===== config.mk =====
export PLATFORM = ihp-sg13g2
export DESIGN_NAME = encoder_sched
export DESIGN_NICKNAME = d
export VERILOG_FILES = /design/src/rtl/encoder_pkg.sv /design/src/rtl/sym_gearbox.sv /design/src/rtl/encoder_sched.sv
export SDC_FILE = /design/constraint.sdc
export NUM_CORES = 1
export LEC_CHECK = 0
export CORE_MARGIN = 20
export CORE_UTILIZATION = 38
export CTS_CLUSTER_SIZE = 5
export DETAILED_ROUTE_END_ITERATION = 10
export DONT_BUFFER_PORTS = 1
export PLACE_DENSITY = 0.58
export SYNTH_ARGS = -nofsm -noshare
export SYNTH_HDL_FRONTEND = slang
export SYNTH_SLANG_ARGS = --single-unit
export TNS_END_PERCENT = 30

===== constraint.sdc =====
create_clock -name clk -period 4.15 [get_ports clk]
set_clock_uncertainty 0.15 [all_clocks]
set_input_delay 0.6225 -clock clk [delete_from_list [all_inputs] [get_ports clk]]
set_output_delay 0.6225 -clock clk [all_outputs]
set_load 0.01 [all_outputs]

===== src/rtl/encoder_pkg.sv =====
// Shared types and default symbol values for the encoder symbol scheduler.
package encoder_pkg;

    localparam int SYM_WIDTH = 5;

    typedef enum logic [1:0] {IDLE, PRE, PAY, EOF} state_t;

    localparam logic [SYM_WIDTH-1:0] DEF_PRE_A    = 5'h15;
    localparam logic [SYM_WIDTH-1:0] DEF_PRE_B    = 5'h0A;
    localparam logic [SYM_WIDTH-1:0] DEF_EOF_SYM  = 5'h1F;
    localparam logic [SYM_WIDTH-1:0] DEF_IDLE_SYM = 5'h00;

endpackage


===== src/rtl/sym_gearbox.sv =====
// 8->5 gearbox: LSB-first bit buffer that merges bytes in and hands out
// zero-padded symbols from its bottom bits.
module sym_gearbox
    import encoder_pkg::*;
(
    input  logic                 clk,
    input  logic                 rst,
    input  logic                 i_accept,
    input  logic [7:0]           i_byte,
    input  logic                 i_consume,
    input  logic                 i_clear,
    output logic [SYM_WIDTH-1:0] o_sym,
    output logic [3:0]           o_cnt
);

    localparam int BUF_W = 12;

    logic [BUF_W-1:0] r_buf;
    logic [3:0]       r_cnt;
    logic [BUF_W-1:0] w_bufBase;
    logic [BUF_W-1:0] w_bufNext;
    logic [3:0]       w_cntBase;
    logic [3:0]       w_cntNext;

    // Consumption happens first so a byte taken on the same edge lands at the post-shift count.
    always_comb begin
        w_bufBase = r_buf;
        w_cntBase = r_cnt;
        if (i_clear) begin
            w_bufBase = '0;
            w_cntBase = '0;
        end else if (i_consume) begin
            w_bufBase = r_buf >> SYM_WIDTH;
            w_cntBase = r_cnt - 4'(SYM_WIDTH);
        end
        w_bufNext = w_bufBase;
        w_cntNext = w_cntBase;
        if (i_accept) begin
            w_bufNext = w_bufBase | (BUF_W'(i_byte) << w_cntBase);
            w_cntNext = w_cntBase + 4'd8;
        end
    end

    always_ff @(posedge clk or negedge rst) begin
        if (!rst) begin
            r_buf <= '0;
            r_cnt <= '0;
        end else begin
            r_buf <= w_bufNext;
            r_cnt <= w_cntNext;
        end
    end

    assign o_sym = r_buf[SYM_WIDTH-1:0] & ~({SYM_WIDTH{1'b1}} << r_cnt);
    assign o_cnt = r_cnt;

endmodule


===== src/rtl/encoder_sched.sv =====
// Frames a byte stream into preamble / payload / EOF symbols for the
// orthogonal encoder, issuing one registered symbol per symbol period.
module encoder_sched
    import encoder_pkg::*;
#(
    parameter int                   SYM_DIV  = 4,
    parameter int                   PRE_LEN  = 4,
    parameter logic [SYM_WIDTH-1:0] PRE_A    = DEF_PRE_A,
    parameter logic [SYM_WIDTH-1:0] PRE_B    = DEF_PRE_B,
    parameter logic [SYM_WIDTH-1:0] EOF_SYM  = DEF_EOF_SYM,
    parameter logic [SYM_WIDTH-1:0] IDLE_SYM = DEF_IDLE_SYM
)(
    input  logic                 clk,
    input  logic                 rst,
    input  logic [7:0]           s_data,
    input  logic                 s_valid,
    input  logic                 s_last,
    output logic                 s_ready,
    output logic [SYM_WIDTH-1:0] sym,
    output logic                 sym_stb,
    output logic                 sym_sof,
    output logic                 sym_eof,
    output logic                 busy,
    output logic                 underrun
);

    state_t               r_state;
    state_t               w_nextState;
    logic [3:0]           r_idx;
    logic [3:0]           w_nextIdx;
    logic [7:0]           r_div;
    logic                 r_lastSeen;
    logic [SYM_WIDTH-1:0] r_sym;
    logic                 r_stb;
    logic                 r_sof;
    logic                 r_eof;
    logic                 r_underrun;

    logic                 w_tick;
    logic                 w_accept;
    logic                 w_consume;
    logic                 w_clear;
    logic [SYM_WIDTH-1:0] w_symNext;
    logic                 w_sofNext;
    logic                 w_eofNext;
    logic                 w_urNext;
    logic [SYM_WIDTH-1:0] w_gbSym;
    logic [3:0]           w_cnt;

    assign w_tick   = (r_div == 8'(SYM_DIV - 1));
    assign s_ready  = (r_state == PRE || r_state == PAY) && !r_lastSeen && (w_cnt < 4'd5);
    assign w_accept = s_valid && s_ready;

    sym_gearbox u_gearbox (
        .clk      (clk),
        .rst      (rst),
        .i_accept (w_accept),
        .i_byte   (s_data),
        .i_consume(w_consume),
        .i_clear  (w_clear),
        .o_sym    (w_gbSym),
        .o_cnt    (w_cnt)
    );

    always_ff @(posedge clk or negedge rst) begin
        if (!rst) begin
            r_state <= IDLE;
            r_idx   <= '0;
        end else begin
            r_state <= w_nextState;
            r_idx   <= w_nextIdx;
        end
    end

    // The start tick itself carries preamble symbol 0, so PRE resumes at index 1.
    always_comb begin
        w_nextState = r_state;
        w_nextIdx   = r_idx;
        w_symNext   = IDLE_SYM;
        w_sofNext   = 1'b0;
        w_eofNext   = 1'b0;
        w_urNext    = 1'b0;
        w_consume   = 1'b0;
        w_clear     = 1'b0;
        if (w_tick) begin
            case (r_state)
                IDLE: begin
                    if (s_valid) begin
                        w_symNext = PRE_A;
                        w_sofNext = 1'b1;
                        if (PRE_LEN == 1) begin
                            w_nextState = PAY;
                        end else begin
                            w_nextState = PRE;
                            w_nextIdx   = 4'd1;
                        end
                    end
                end
                PRE: begin
                    w_symNext = r_idx[0] ? PRE_B : PRE_A;
                    if (r_idx == 4'(PRE_LEN - 1)) begin
                        w_nextState = PAY;
                        w_nextIdx   = '0;
                    end else begin
                        w_nextIdx = r_idx + 4'd1;
                    end
                end
                PAY: begin
                    if (w_cnt >= 4'd5) begin
                        w_symNext = w_gbSym;
                        w_consume = 1'b1;
                    end else if (r_lastSeen && w_cnt != 4'd0) begin
                        w_symNext   = w_gbSym;
                        w_clear     = 1'b1;
                        w_nextState = EOF;
                    end else if (r_lastSeen) begin
                        w_symNext   = EOF_SYM;
                        w_eofNext   = 1'b1;
                        w_clear     = 1'b1;
                        w_nextState = IDLE;
                    end else begin
                        w_urNext = 1'b1;
                    end
                end
                EOF: begin
                    w_symNext   = EOF_SYM;
                    w_eofNext   = 1'b1;
                    w_clear     = 1'b1;
                    w_nextState = IDLE;
                end
                default: w_nextState = IDLE;
            endcase
        end
    end

    always_ff @(posedge clk or negedge rst) begin
        if (!rst) begin
            r_div      <= '0;
            r_lastSeen <= 1'b0;
            r_sym      <= IDLE_SYM;
            r_stb      <= 1'b0;
            r_sof      <= 1'b0;
            r_eof      <= 1'b0;
            r_underrun <= 1'b0;
        end else begin
            r_div <= w_tick ? 8'd0 : r_div + 8'd1;
            if (w_clear) begin
                r_lastSeen <= 1'b0;
            end else if (w_accept && s_last) begin
                r_lastSeen <= 1'b1;
            end
            r_stb      <= w_tick;
            r_underrun <= w_tick && w_urNext;
            if (w_tick) begin
                r_sym <= w_symNext;
                r_sof <= w_sofNext;
                r_eof <= w_eofNext;
            end
        end
    end

    assign sym      = r_sym;
    assign sym_stb  = r_stb;
    assign sym_sof  = r_sof;
    assign sym_eof  = r_eof;
    assign underrun = r_underrun;
    assign busy     = (r_state != IDLE);

endmodule

==> flow_metrics.tcl, run 1 <==
set metrics [dict create \
    clock-root-buffer "buf_4" \
    syn-instance-count 314 \
    dp.cells 310 \
    hold_viol 0 \
    n_tap_cell 0 \
    pre_cts_ws_ns 1.98 \
    cts_tree "done" \
    synthToLayoutAreaGrowth_pct 1.36 \
    synth_comb_area_leader "simple AND/OR/NAND/NOR gates" \
    diodes 0 \
    period_share 0.526 \
    worstMarginPinSlew_ns 0.344 \
    finalSetupTns_ns 0 \
    drtIter0Drc 134 \
    place_area_um2 4470 \
    antenna_found_initial 0 \
    max_cap_violations 0 \
    numCtsBuffers 9 \
    grt_pass1_wl_um 14600 \
    synth.ff_latch_count 40 \
    p_leak_nw 450 \
    hold_class "reg2reg" \
    viasPerCell 7.16 \
    gp_congestion 0.488 \
    hpwl_um 6890 \
    rows 28 \
    power.density_nw_per_um2 286 \
    synth.yosys.seq_area_share 0.431 \
    die_w_um 149 \
    grt-ovfl-total 0 \
    grt_max_degree 41 \
    fin_ws_ns 1.97 \
    htreeDepth 3 \
    pin_count 23 \
    crit_path_max_fanout 8 \
    wl_per_cell_um 28.7 \
    fin_area_um2 4600 \
    cts_setup_buffers 0 \
    synth_compound_area_frac 0.188 \
    grt_usage 0.0592 \
    syn_nets 326 \
    setup_viol 0 \
    finalCriticalPeriod_ns 2.18 \
    rrSetupSlack_ns 1.97 \
    report.final.slew_viol_count 0 \
    fill_cells 726 \
    relSlewSlack 0.863 \
    vias 2283 \
    grt_pass1_vias 2212 \
    hold_buffers 0 \
    clkLatencyLatePin_ns 0.24 \
    die_y_um 149 \
    dieArea_um2 22300 \
    vdd_drop_max_mv 4.11 \
    final_cell_mix "dfrbpq_1, nand2_1, o21ai_1" \
    drive_gt1_frac 0.0439 \
    holdWs_ns 0.119 \
    path_class "reg2reg" \
    clk_path_buf_depth 2 \
    yosysWarningCount 1 \
    initial_core_util 0.394 \
    synth_mux_area_frac 0.0399 \
    firstDrtPassIters 4 \
    stdcell_count 319 \
    endpoint_kind "flop" \
    fmax_mhz 458 \
    utilization 0.399 \
    nets 333 \
    outcome "finished clean" \
    clock-sinks 40 \
    crit_chain "nor4_2 > nand3_1 > inv_2 > and3_1 > a21oi_2 > buf_1 > nand2b_1 > a221oi_1 > a21o_1" \
    multi_input_area_um2 2260 \
    post_cts_resize_count 0 \
    crit_arrival_ns 2.15 \
    rsz0062_at_grt "no" \
    core-area_um2 11500 \
    drcViolationCount 0 \
    clkSlewWorstSetupHoldPaths_ns 0.04 \
    seqCellArea_um2 1960 \
    io_buffers 0 \
    crit_slowest_cell "and3_1" \
    synth_area_um2 4540 \
    critPathLaunchType "flop" \
    yosysUniqueCellTypes 32 \
    synthSimpleGateAreaFrac 0.248 \
    mostFrequentLayoutCell "dfrbpq_1" \
    wl_um 9160 \
    cpPeakStageDelay_ns 0.31 \
    syn_avg_cell_area_um2 14.5 \
    drv_fanout 0 \
    synth_xor_area_frac 0.0224 \
    worst_ep_required_time_ns 4.12 \
    antenna_left 0 \
    power_mw 1.32 \
]
[logic make-up (layout without fill, tap and decap cells)]
| logic type | Yosys count | in the layout |
|---|---|---|
| AO/OA/AOI/OAI | 84 | 84 |
| XOR/XNOR | 7 | 7 |
| buffers and inverters | 45 | 50 |
| flip-flops | 40 | 40 |
| multiplexers | 10 | 10 |
| AND/OR/NAND/NOR | 128 | 128 |
[cells in the mapped netlist]
library cell	n	area share
nand2b_1	8	0.016
a21oi_2	1	0.0032
nor2_1	21	0.034
nand3_1	22	0.044
buf_4	2	0.0064
buf_8	1	0.0052
a221oi_1	3	0.0096
and3_1	2	0.0056
nor2b_2	1	0.0028
nor4_1	3	0.0072
o21ai_1	30	0.060
mux2_1	10	0.040
a21oi_1	21	0.042
xor2_1	2	0.0064
buf_2	5	0.010
or3_1	1	0.0028
inv_2	2	0.0032
inv_1	26	0.031
xnor2_1	5	0.016
and4_1	2	0.0064
and2_1	14	0.028
dfrbpq_1	40	0.43
nand2_1	31	0.050
or4_1	1	0.0032
nor3_1	8	0.016
nor2b_1	3	0.0060
a22oi_1	19	0.045
buf_1	9	0.014
nor4_2	1	0.0048
or2_1	4	0.0080
a21o_1	10	0.028
nand4_1	6	0.014
[metal layers]
layer	wire length, um	vias up	GRT usage
Metal1	-	1141	-
Metal2	4340	1054	0.145
Metal5	0	-	0
Metal4	504	0	0.00169
Metal3	4310	88	0.0962
[worst max-delay path: cells and delay by family, from the launching register on]
kind,cells,cell delay [ns]
simple gates,4,0.94
compound gates,3,0.39
buf+inv,2,0.36
flops,1,0.21
[worst paths after layout]
check                           startpoint            endpoint  depth (start not counted)
max in group asynchronous              rst            r_div[2]                          0
worst min register to register    r_div[0]            r_div[0]                          1
min in group asynchronous              rst  u_gearbox.r_buf[0]                          0
worst max-delay path              r_div[3]  u_gearbox.r_buf[2]                          9
worst max register to register    r_div[3]  u_gearbox.r_buf[2]                          9
worst min-delay path              r_div[0]            r_div[0]                          1
[final cells by class]
| cell class | instances | share of cell area |
|---|---|---|
| Timing Repair Buffer | 13 | 0.0205 |
| Clock buffer | 9 | 0.0284 |
| Inverter | 28 | 0.0339 |
| Multi-Input combinational cell | 229 | 0.492 |
| Sequential cell | 40 | 0.426 |
[state kept, by name, summed over array words and instances (netlist names)]
signal and count:
r_idx 4, r_lastSeen 1, sym_stb 1, sym_sof 1, r_state 2, sym_eof 1, underrun 1, u_gearbox.o_cnt 4
r_div 8, sym 5, u_gearbox.r_buf 12
[power breakdown]
part | switching, mW | internal [mW]
Sequential | 0.0677 | 0.689
Clock | 0.0888 | 0.0795
Combinational | 0.235 | 0.156
Total | 0.392 | 0.924
Note: power is estimated with default switching activity, not from simulation.
==> run 2, diff against run 1 <==
--- a/config.mk
+++ b/config.mk
@@ -5,12 +5,13 @@
 export SDC_FILE = /design/constraint.sdc
 export NUM_CORES = 1
 export LEC_CHECK = 0
+export ABC_AREA = 1
 export CORE_MARGIN = 20
 export CORE_UTILIZATION = 38
 export CTS_CLUSTER_SIZE = 5
 export DETAILED_ROUTE_END_ITERATION = 10
 export DONT_BUFFER_PORTS = 1
-export PLACE_DENSITY = 0.58
+export PLACE_DENSITY = 0.61
 export SYNTH_ARGS = -nofsm -noshare
 export SYNTH_HDL_FRONTEND = slang
 export SYNTH_SLANG_ARGS = --single-unit
==> constraint.sdc (replaced) <==
create_clock -name clk -period 2 [get_ports clk]
set_clock_uncertainty 0.15 [all_clocks]
set_input_delay 0.3 -clock clk [delete_from_list [all_inputs] [get_ports clk]]
set_output_delay 0.3 -clock clk [all_outputs]
set_load 0.01 [all_outputs]
==> flow_metrics.tcl, run 2 <==
set metrics [dict create \
    outcome "finished clean" \
    synthSimpleGateAreaFrac 0.341 \
    synth_top_flop_cell "dfrbpq_1" \
    dieArea_um2 20800 \
    relSlewSlack 0.877 \
    metal4_length_um 125 \
    die_y_um 144 \
    pin_count 23 \
    n_tap_cell 0 \
    wl_metal2_um 3740 \
    hpwl_um 5600 \
    cts_tree "done" \
    synth.ff_latch_count 40 \
    syn-instance-count 297 \
    numCtsBuffers 9 \
    yosysMostFrequentCell "nand2_1" \
    wl_metal3_um 3240 \
    worstMarginPinSlew_ns 0.307 \
    largest_reg_flops 12 \
    critPathLaunchType "flop" \
    synth_top_area_frac 0.476 \
    setup_viol 0 \
    hold_viol 0 \
    period_share 0.911 \
    synth_xor_area_frac 0.0247 \
    synth_comb_area_leader "simple AND/OR/NAND/NOR gates" \
    vias 1887 \
    mostFrequentLayoutCell "nand2_1" \
    rows 26 \
    fin_area_um2 4260 \
    crit_path_max_fanout 7 \
    synth.yosys.seq_area_share 0.476 \
    cts_setup_buffers 0 \
    firstDrtPassIters 4 \
    viasPerCell 6.05 \
    crit_arrival_ns 1.78 \
    pre_cts_ws_ns 0.193 \
    core-area_um2 10200 \
    fmax_mhz 549 \
    finalCriticalPeriod_ns 1.82 \
    clock-root-buffer "buf_4" \
    power.density_nw_per_um2 594 \
    grt_pass1_wl_um 11500 \
    drtIter0Drc 68 \
    die_w_um 144 \
    gp_congestion 0.488 \
    synth_area_leaders "dfrbpq_1, nand2_1, nand3_1" \
    nets 326 \
    report.final.slew_viol_count 0 \
    yosysWarningCount 1 \
    drcViolationCount 0 \
    antenna_left 0 \
    synth_common_cells "nand2_1, nand3_1, dfrbpq_1" \
    syn_nets 309 \
    syn_avg_cell_area_um2 13.9 \
    grt_usage 0.0487 \
    worst_ep_required_time_ns 1.95 \
    synth_compound_area_frac 0.0902 \
    diodes 0 \
    max_cap_violations 0 \
    grt_pass1_vias 1923 \
    yosysUniqueCellTypes 24 \
    clk_path_buf_depth 2 \
    place_area_um2 4120 \
    grt-ovfl-total 0 \
    initial_core_util 0.404 \
    wl_um 7110 \
    antenna_found_initial 0 \
    htreeDepth 3 \
    wl_per_cell_um 22.8 \
    clock-sinks 40 \
    drive_gt1_frac 0.0833 \
    path_class "reg2reg" \
    hold_buffers 0 \
    drv_fanout 0 \
    power_mw 2.53 \
    finalSetupTns_ns 0 \
    synth_area_um2 4120 \
    vdd_drop_max_mv 3.83 \
    synth_area_leader_cell "dfrbpq_1" \
    p_leak_nw 382 \
    fin_ws_ns 0.178 \
    synthToLayoutAreaGrowth_pct 3.39 \
    rsz0062_at_grt "yes" \
    grt_max_degree 41 \
    endpoint_kind "flop" \
    regMostFlops "u_gearbox.r_buf" \
    io_buffers 0 \
    synth_mux_area_frac 0 \
    clkSlewWorstSetupHoldPaths_ns 0.04 \
    final_cell_mix "nand2_1, nand3_1, dfrbpq_1" \
    hold_class "in2async" \
    clkLatencyLatePin_ns 0.22 \
]
==> run 2: metrics by stage <==
step	std cells	util	hold slack, ns
CTS	312	0.418	0.0283
floorplan	297	-	0.0978
global placement	303	0.405	0.109
global route	312	0.418	0.0326
finish	312	0.418	0.0279
detailed placement	303	0.405	0.114
==> run 2: worst max-delay path, stage by stage (launching register included) <==
cell and delay [ns]:
dfrbpq_1 0.20, nand2_1 0.06, inv_1 0.06, nand2_1 0.06, nor2_2 0.13, nor2b_2 0.24, nor2_1 0.09, nand2_2 0.08
buf_1 0.16, nand3_1 0.14, nor3_1 0.11, nor2_1 0.07, nand2_1 0.05, nand2_1 0.05, nand2_1 0.04
==> run 2: report_power, final <==
group,switching (mW),internal (mW)
clock network,0.167,0.165
logic,0.401,0.239
registers,0.123,1.44
total,0.690,1.84
==> run 2: worst paths after layout <==
check                      startpoint            endpoint  slack (ns)  cells past startpoint
max                          r_div[0]  u_gearbox.r_buf[8]        0.18                     14
min                               rst  u_gearbox.r_buf[7]        0.03                      0
max reg2reg                  r_div[0]  u_gearbox.r_buf[8]        0.18                     14
min reg2reg                  r_div[0]            r_div[0]        0.12                      1
max in group asynchronous         rst             sym_sof        1.63                      0
min in group clk               s_last          r_lastSeen        0.04                      2
==> run 2: routing by layer <==
layer   share of wire  GRT usage  vias up
Metal1              -          -     1023
Metal2           0.53      0.118      837
Metal3           0.46     0.0809       27
Metal4          0.018          0        0
Metal5              0          0        -
==> run 2: kinds of logic after synthesis <==
| family | count (synthesis) |
|---|---|
| AO/OA/AOI/OAI | 38 |
| XOR/XNOR | 7 |
| buffers and inverters | 42 |
| flip-flops | 40 |
| AND/OR/NAND/NOR | 170 |
==> run 2: layout make-up <==
type / count / area (um^2)
fillers: 648 / 5930
flip-flops and latches: 40 / 1960
multi-input cells: 215 / 1880
clock buffers: 9 / 131
repair buffers: 11 / 81.6
inverters: 37 / 207
==> run 2: repair_timing <==
action / in CTS / in global routing
endpoints found under the setup margin: 0 / 3
endpoints found under the hold margin: 0 / 0
gates resized for setup: 0 / 2
==> run 3, diff against run 2 <==
--- a/config.mk
+++ b/config.mk
@@ -7,12 +7,13 @@
 export LEC_CHECK = 0
 export ABC_AREA = 1
 export CORE_MARGIN = 20
-export CORE_UTILIZATION = 38
+export CORE_UTILIZATION = 56
 export CTS_CLUSTER_SIZE = 5
 export DETAILED_ROUTE_END_ITERATION = 10
 export DONT_BUFFER_PORTS = 1
-export PLACE_DENSITY = 0.61
+export PLACE_DENSITY = 0.82
 export SYNTH_ARGS = -nofsm -noshare
 export SYNTH_HDL_FRONTEND = slang
+export SYNTH_HIERARCHICAL = 1
 export SYNTH_SLANG_ARGS = --single-unit
 export TNS_END_PERCENT = 30
==> flow_metrics.tcl, run 3 <==
set metrics [dict create \
    nets 366 \
    cts_tree "done" \
    synth_top_area_frac 0.448 \
    stdcell_count 352 \
    core-area_um2 7300 \
    wl_metal3_um 3090 \
    crit_chain "nand2_2 > inv_2 > nand2_2 > nor2_2 > nand2_1 > nor2_2 > buf_2 > a21oi_2 > nand2_2 > buf_8 > nand2_1 > o21ai_1 > nand2_1 > o21ai_1 > nand2_2 > nand2_2 > nand2_2 > nand2_2" \
    hpwl_um 5590 \
    crit_slowest_cell "dfrbpq_1" \
    rows 22 \
    hold_viol 0 \
    synth.ff_latch_count 40 \
    relSlewSlack 0.908 \
    die_w_um 128 \
    finalSetupTns_ns 0 \
    critPathLaunchType "flop" \
    grt-ovfl-total 0 \
    wl_um 7280 \
    crit_path_max_fanout 6 \
    synth_common_cells "nand2_1, nor2_1, dfrbpq_1" \
    holdWs_ns 0.0226 \
    hold_class "in2async" \
    metal4_length_um 201 \
    clkLatencyLatePin_ns 0.22 \
    fmax_mhz 551 \
    vias 2089 \
    antenna_left 0 \
    wl_metal2_um 3990 \
    place_area_um2 4420 \
    regMostFlops "u_gearbox/r_buf" \
    synthToLayoutAreaGrowth_pct 5.89 \
    p_leak_nw 187 \
    numCtsBuffers 9 \
    crit_cells 18 \
    fin_ws_ns 0.185 \
    syn_avg_cell_area_um2 13.5 \
    gp_congestion 0.477 \
    setup_viol 0 \
    drv_fanout 0 \
    dieArea_um2 16500 \
    multi_input_area_um2 2120 \
    power_mw 2.67 \
    synth_top_flop_cell "dfrbpq_1" \
    fin_area_um2 4630 \
    synth_area_leader_cell "dfrbpq_1" \
    syn-instance-count 325 \
    synth_area_um2 4370 \
    cpPeakStageDelay_ns 0.21 \
    initial_core_util 0.599 \
    hold_buffers 0 \
    die_y_um 128 \
    vdd_drop_max_mv 3.81 \
    diodes 0 \
    largest_reg_flops 12 \
    clock-sinks 40 \
    endpoint_kind "flop" \
    startpoint "r_div[1]" \
    rsz0062_at_grt "no" \
    mostFrequentLayoutCell "nand2_1" \
    yosysMostFrequentCell "nand2_1" \
    report.final.slew_viol_count 0 \
    drtIter0Drc 91 \
    utilization 0.634 \
    pre_cts_ws_ns 0.00710 \
    pin_count 23 \
    grt_pass1_wl_um 12100 \
    reg2regPathDepth 18 \
    wl_per_cell_um 20.7 \
    grt_pass1_vias 2083 \
    crit_family "simple AND/OR/NAND/NOR gates" \
    n_tap_cell 0 \
    synth.yosys.seq_area_share 0.448 \
    power.density_nw_per_um2 578 \
    htreeDepth 3 \
    crit_buf_inv 3 \
    period_share 0.907 \
    clock-root-buffer "buf_4" \
    clkSlewWorstSetupHoldPaths_ns 0.05 \
    io_buffers 0 \
    drcViolationCount 0 \
    outcome "finished clean" \
    path_class "reg2reg" \
    reg2reg_from "r_div[1]" \
    viasPerCell 5.93 \
    syn_nets 337 \
    fill_cells 390 \
    synth_area_leaders "dfrbpq_1, nand2_1, o21ai_1" \
    crit_arrival_ns 1.78 \
    seqCellArea_um2 1960 \
    antenna_found_initial 0 \
    worstMarginPinSlew_ns 0.231 \
    drive_gt1_frac 0.128 \
    grt_usage 0.0656 \
    yosysWarningCount 4 \
    critPathMostFrequentCell "nand2_2" \
    clk_path_buf_depth 2 \
    worst_ep_required_time_ns 1.96 \
    yosysUniqueCellTypes 25 \
    max_cap_violations 0 \
    finalCriticalPeriod_ns 1.81 \
    dp.cells 336 \
    grt_max_degree 41 \
    final_cell_mix "nand2_1, nor2_1, dfrbpq_1" \
    firstDrtPassIters 4 \
]
run 3: changes by cell type in the layout (fill, tap and decap cells not counted), sizes merged, moves of 8 or more:
cell,previous run,this run
a21oi,16,25
buf,20,33
nand2,64,84
nand3,44,18
nor2,38,46
o21ai,14,34
run 3: final timing paths:
| check | to | slack (ns) |
|---|---|---|
| worst min-delay path | u_gearbox/r_buf[1] | 0.02 |
| worst max register to register | u_gearbox/r_buf[11] | 0.19 |
| min in group clk | sym_sof | 0.06 |
| worst max-delay path | u_gearbox/r_buf[11] | 0.19 |
| max in group asynchronous | r_div[7] | 1.64 |
| worst min register to register | r_div[0] | 0.13 |
run 3: cell type report:
cell class / instances / share of cell area
inverter: 37 / 0.0474
multi-input combinational: 242 / 0.458
timing repair buffer: 24 / 0.0431
sequential: 40 / 0.424
clock buffer: 9 / 0.0282
run 3: logic make-up (layout without fill, tap and decap cells):
group	Yosys count	in the layout	synth area share
flops	40	40	0.448
xor+xnor	8	8	0.0266
buf+inv	43	70	0.0701
compound gates	61	61	0.131
simple gates	173	173	0.324
run 3: repair_timing:
item,CTS,global route
setup buffers,0,7
endpoints found under the setup margin,2,12
resized for setup,1,6
pin swaps,0,1
run 3: power by group:
| group | switching (mW) | internal (mW) |
|---|---|---|
| Combinational | 0.502 | 0.296 |
| Clock | 0.171 | 0.165 |
| Sequential | 0.112 | 1.43 |
run 3: per-layer routing:
layer / track usage / vias to the layer above / part of all wire
Metal1: - / 1121 / -
Metal2: 0.174 / 922 / 0.55
Metal3: 0.0981 / 46 / 0.42
Metal4: 0 / 0 / 0.028
Metal5: 0 / - / 0
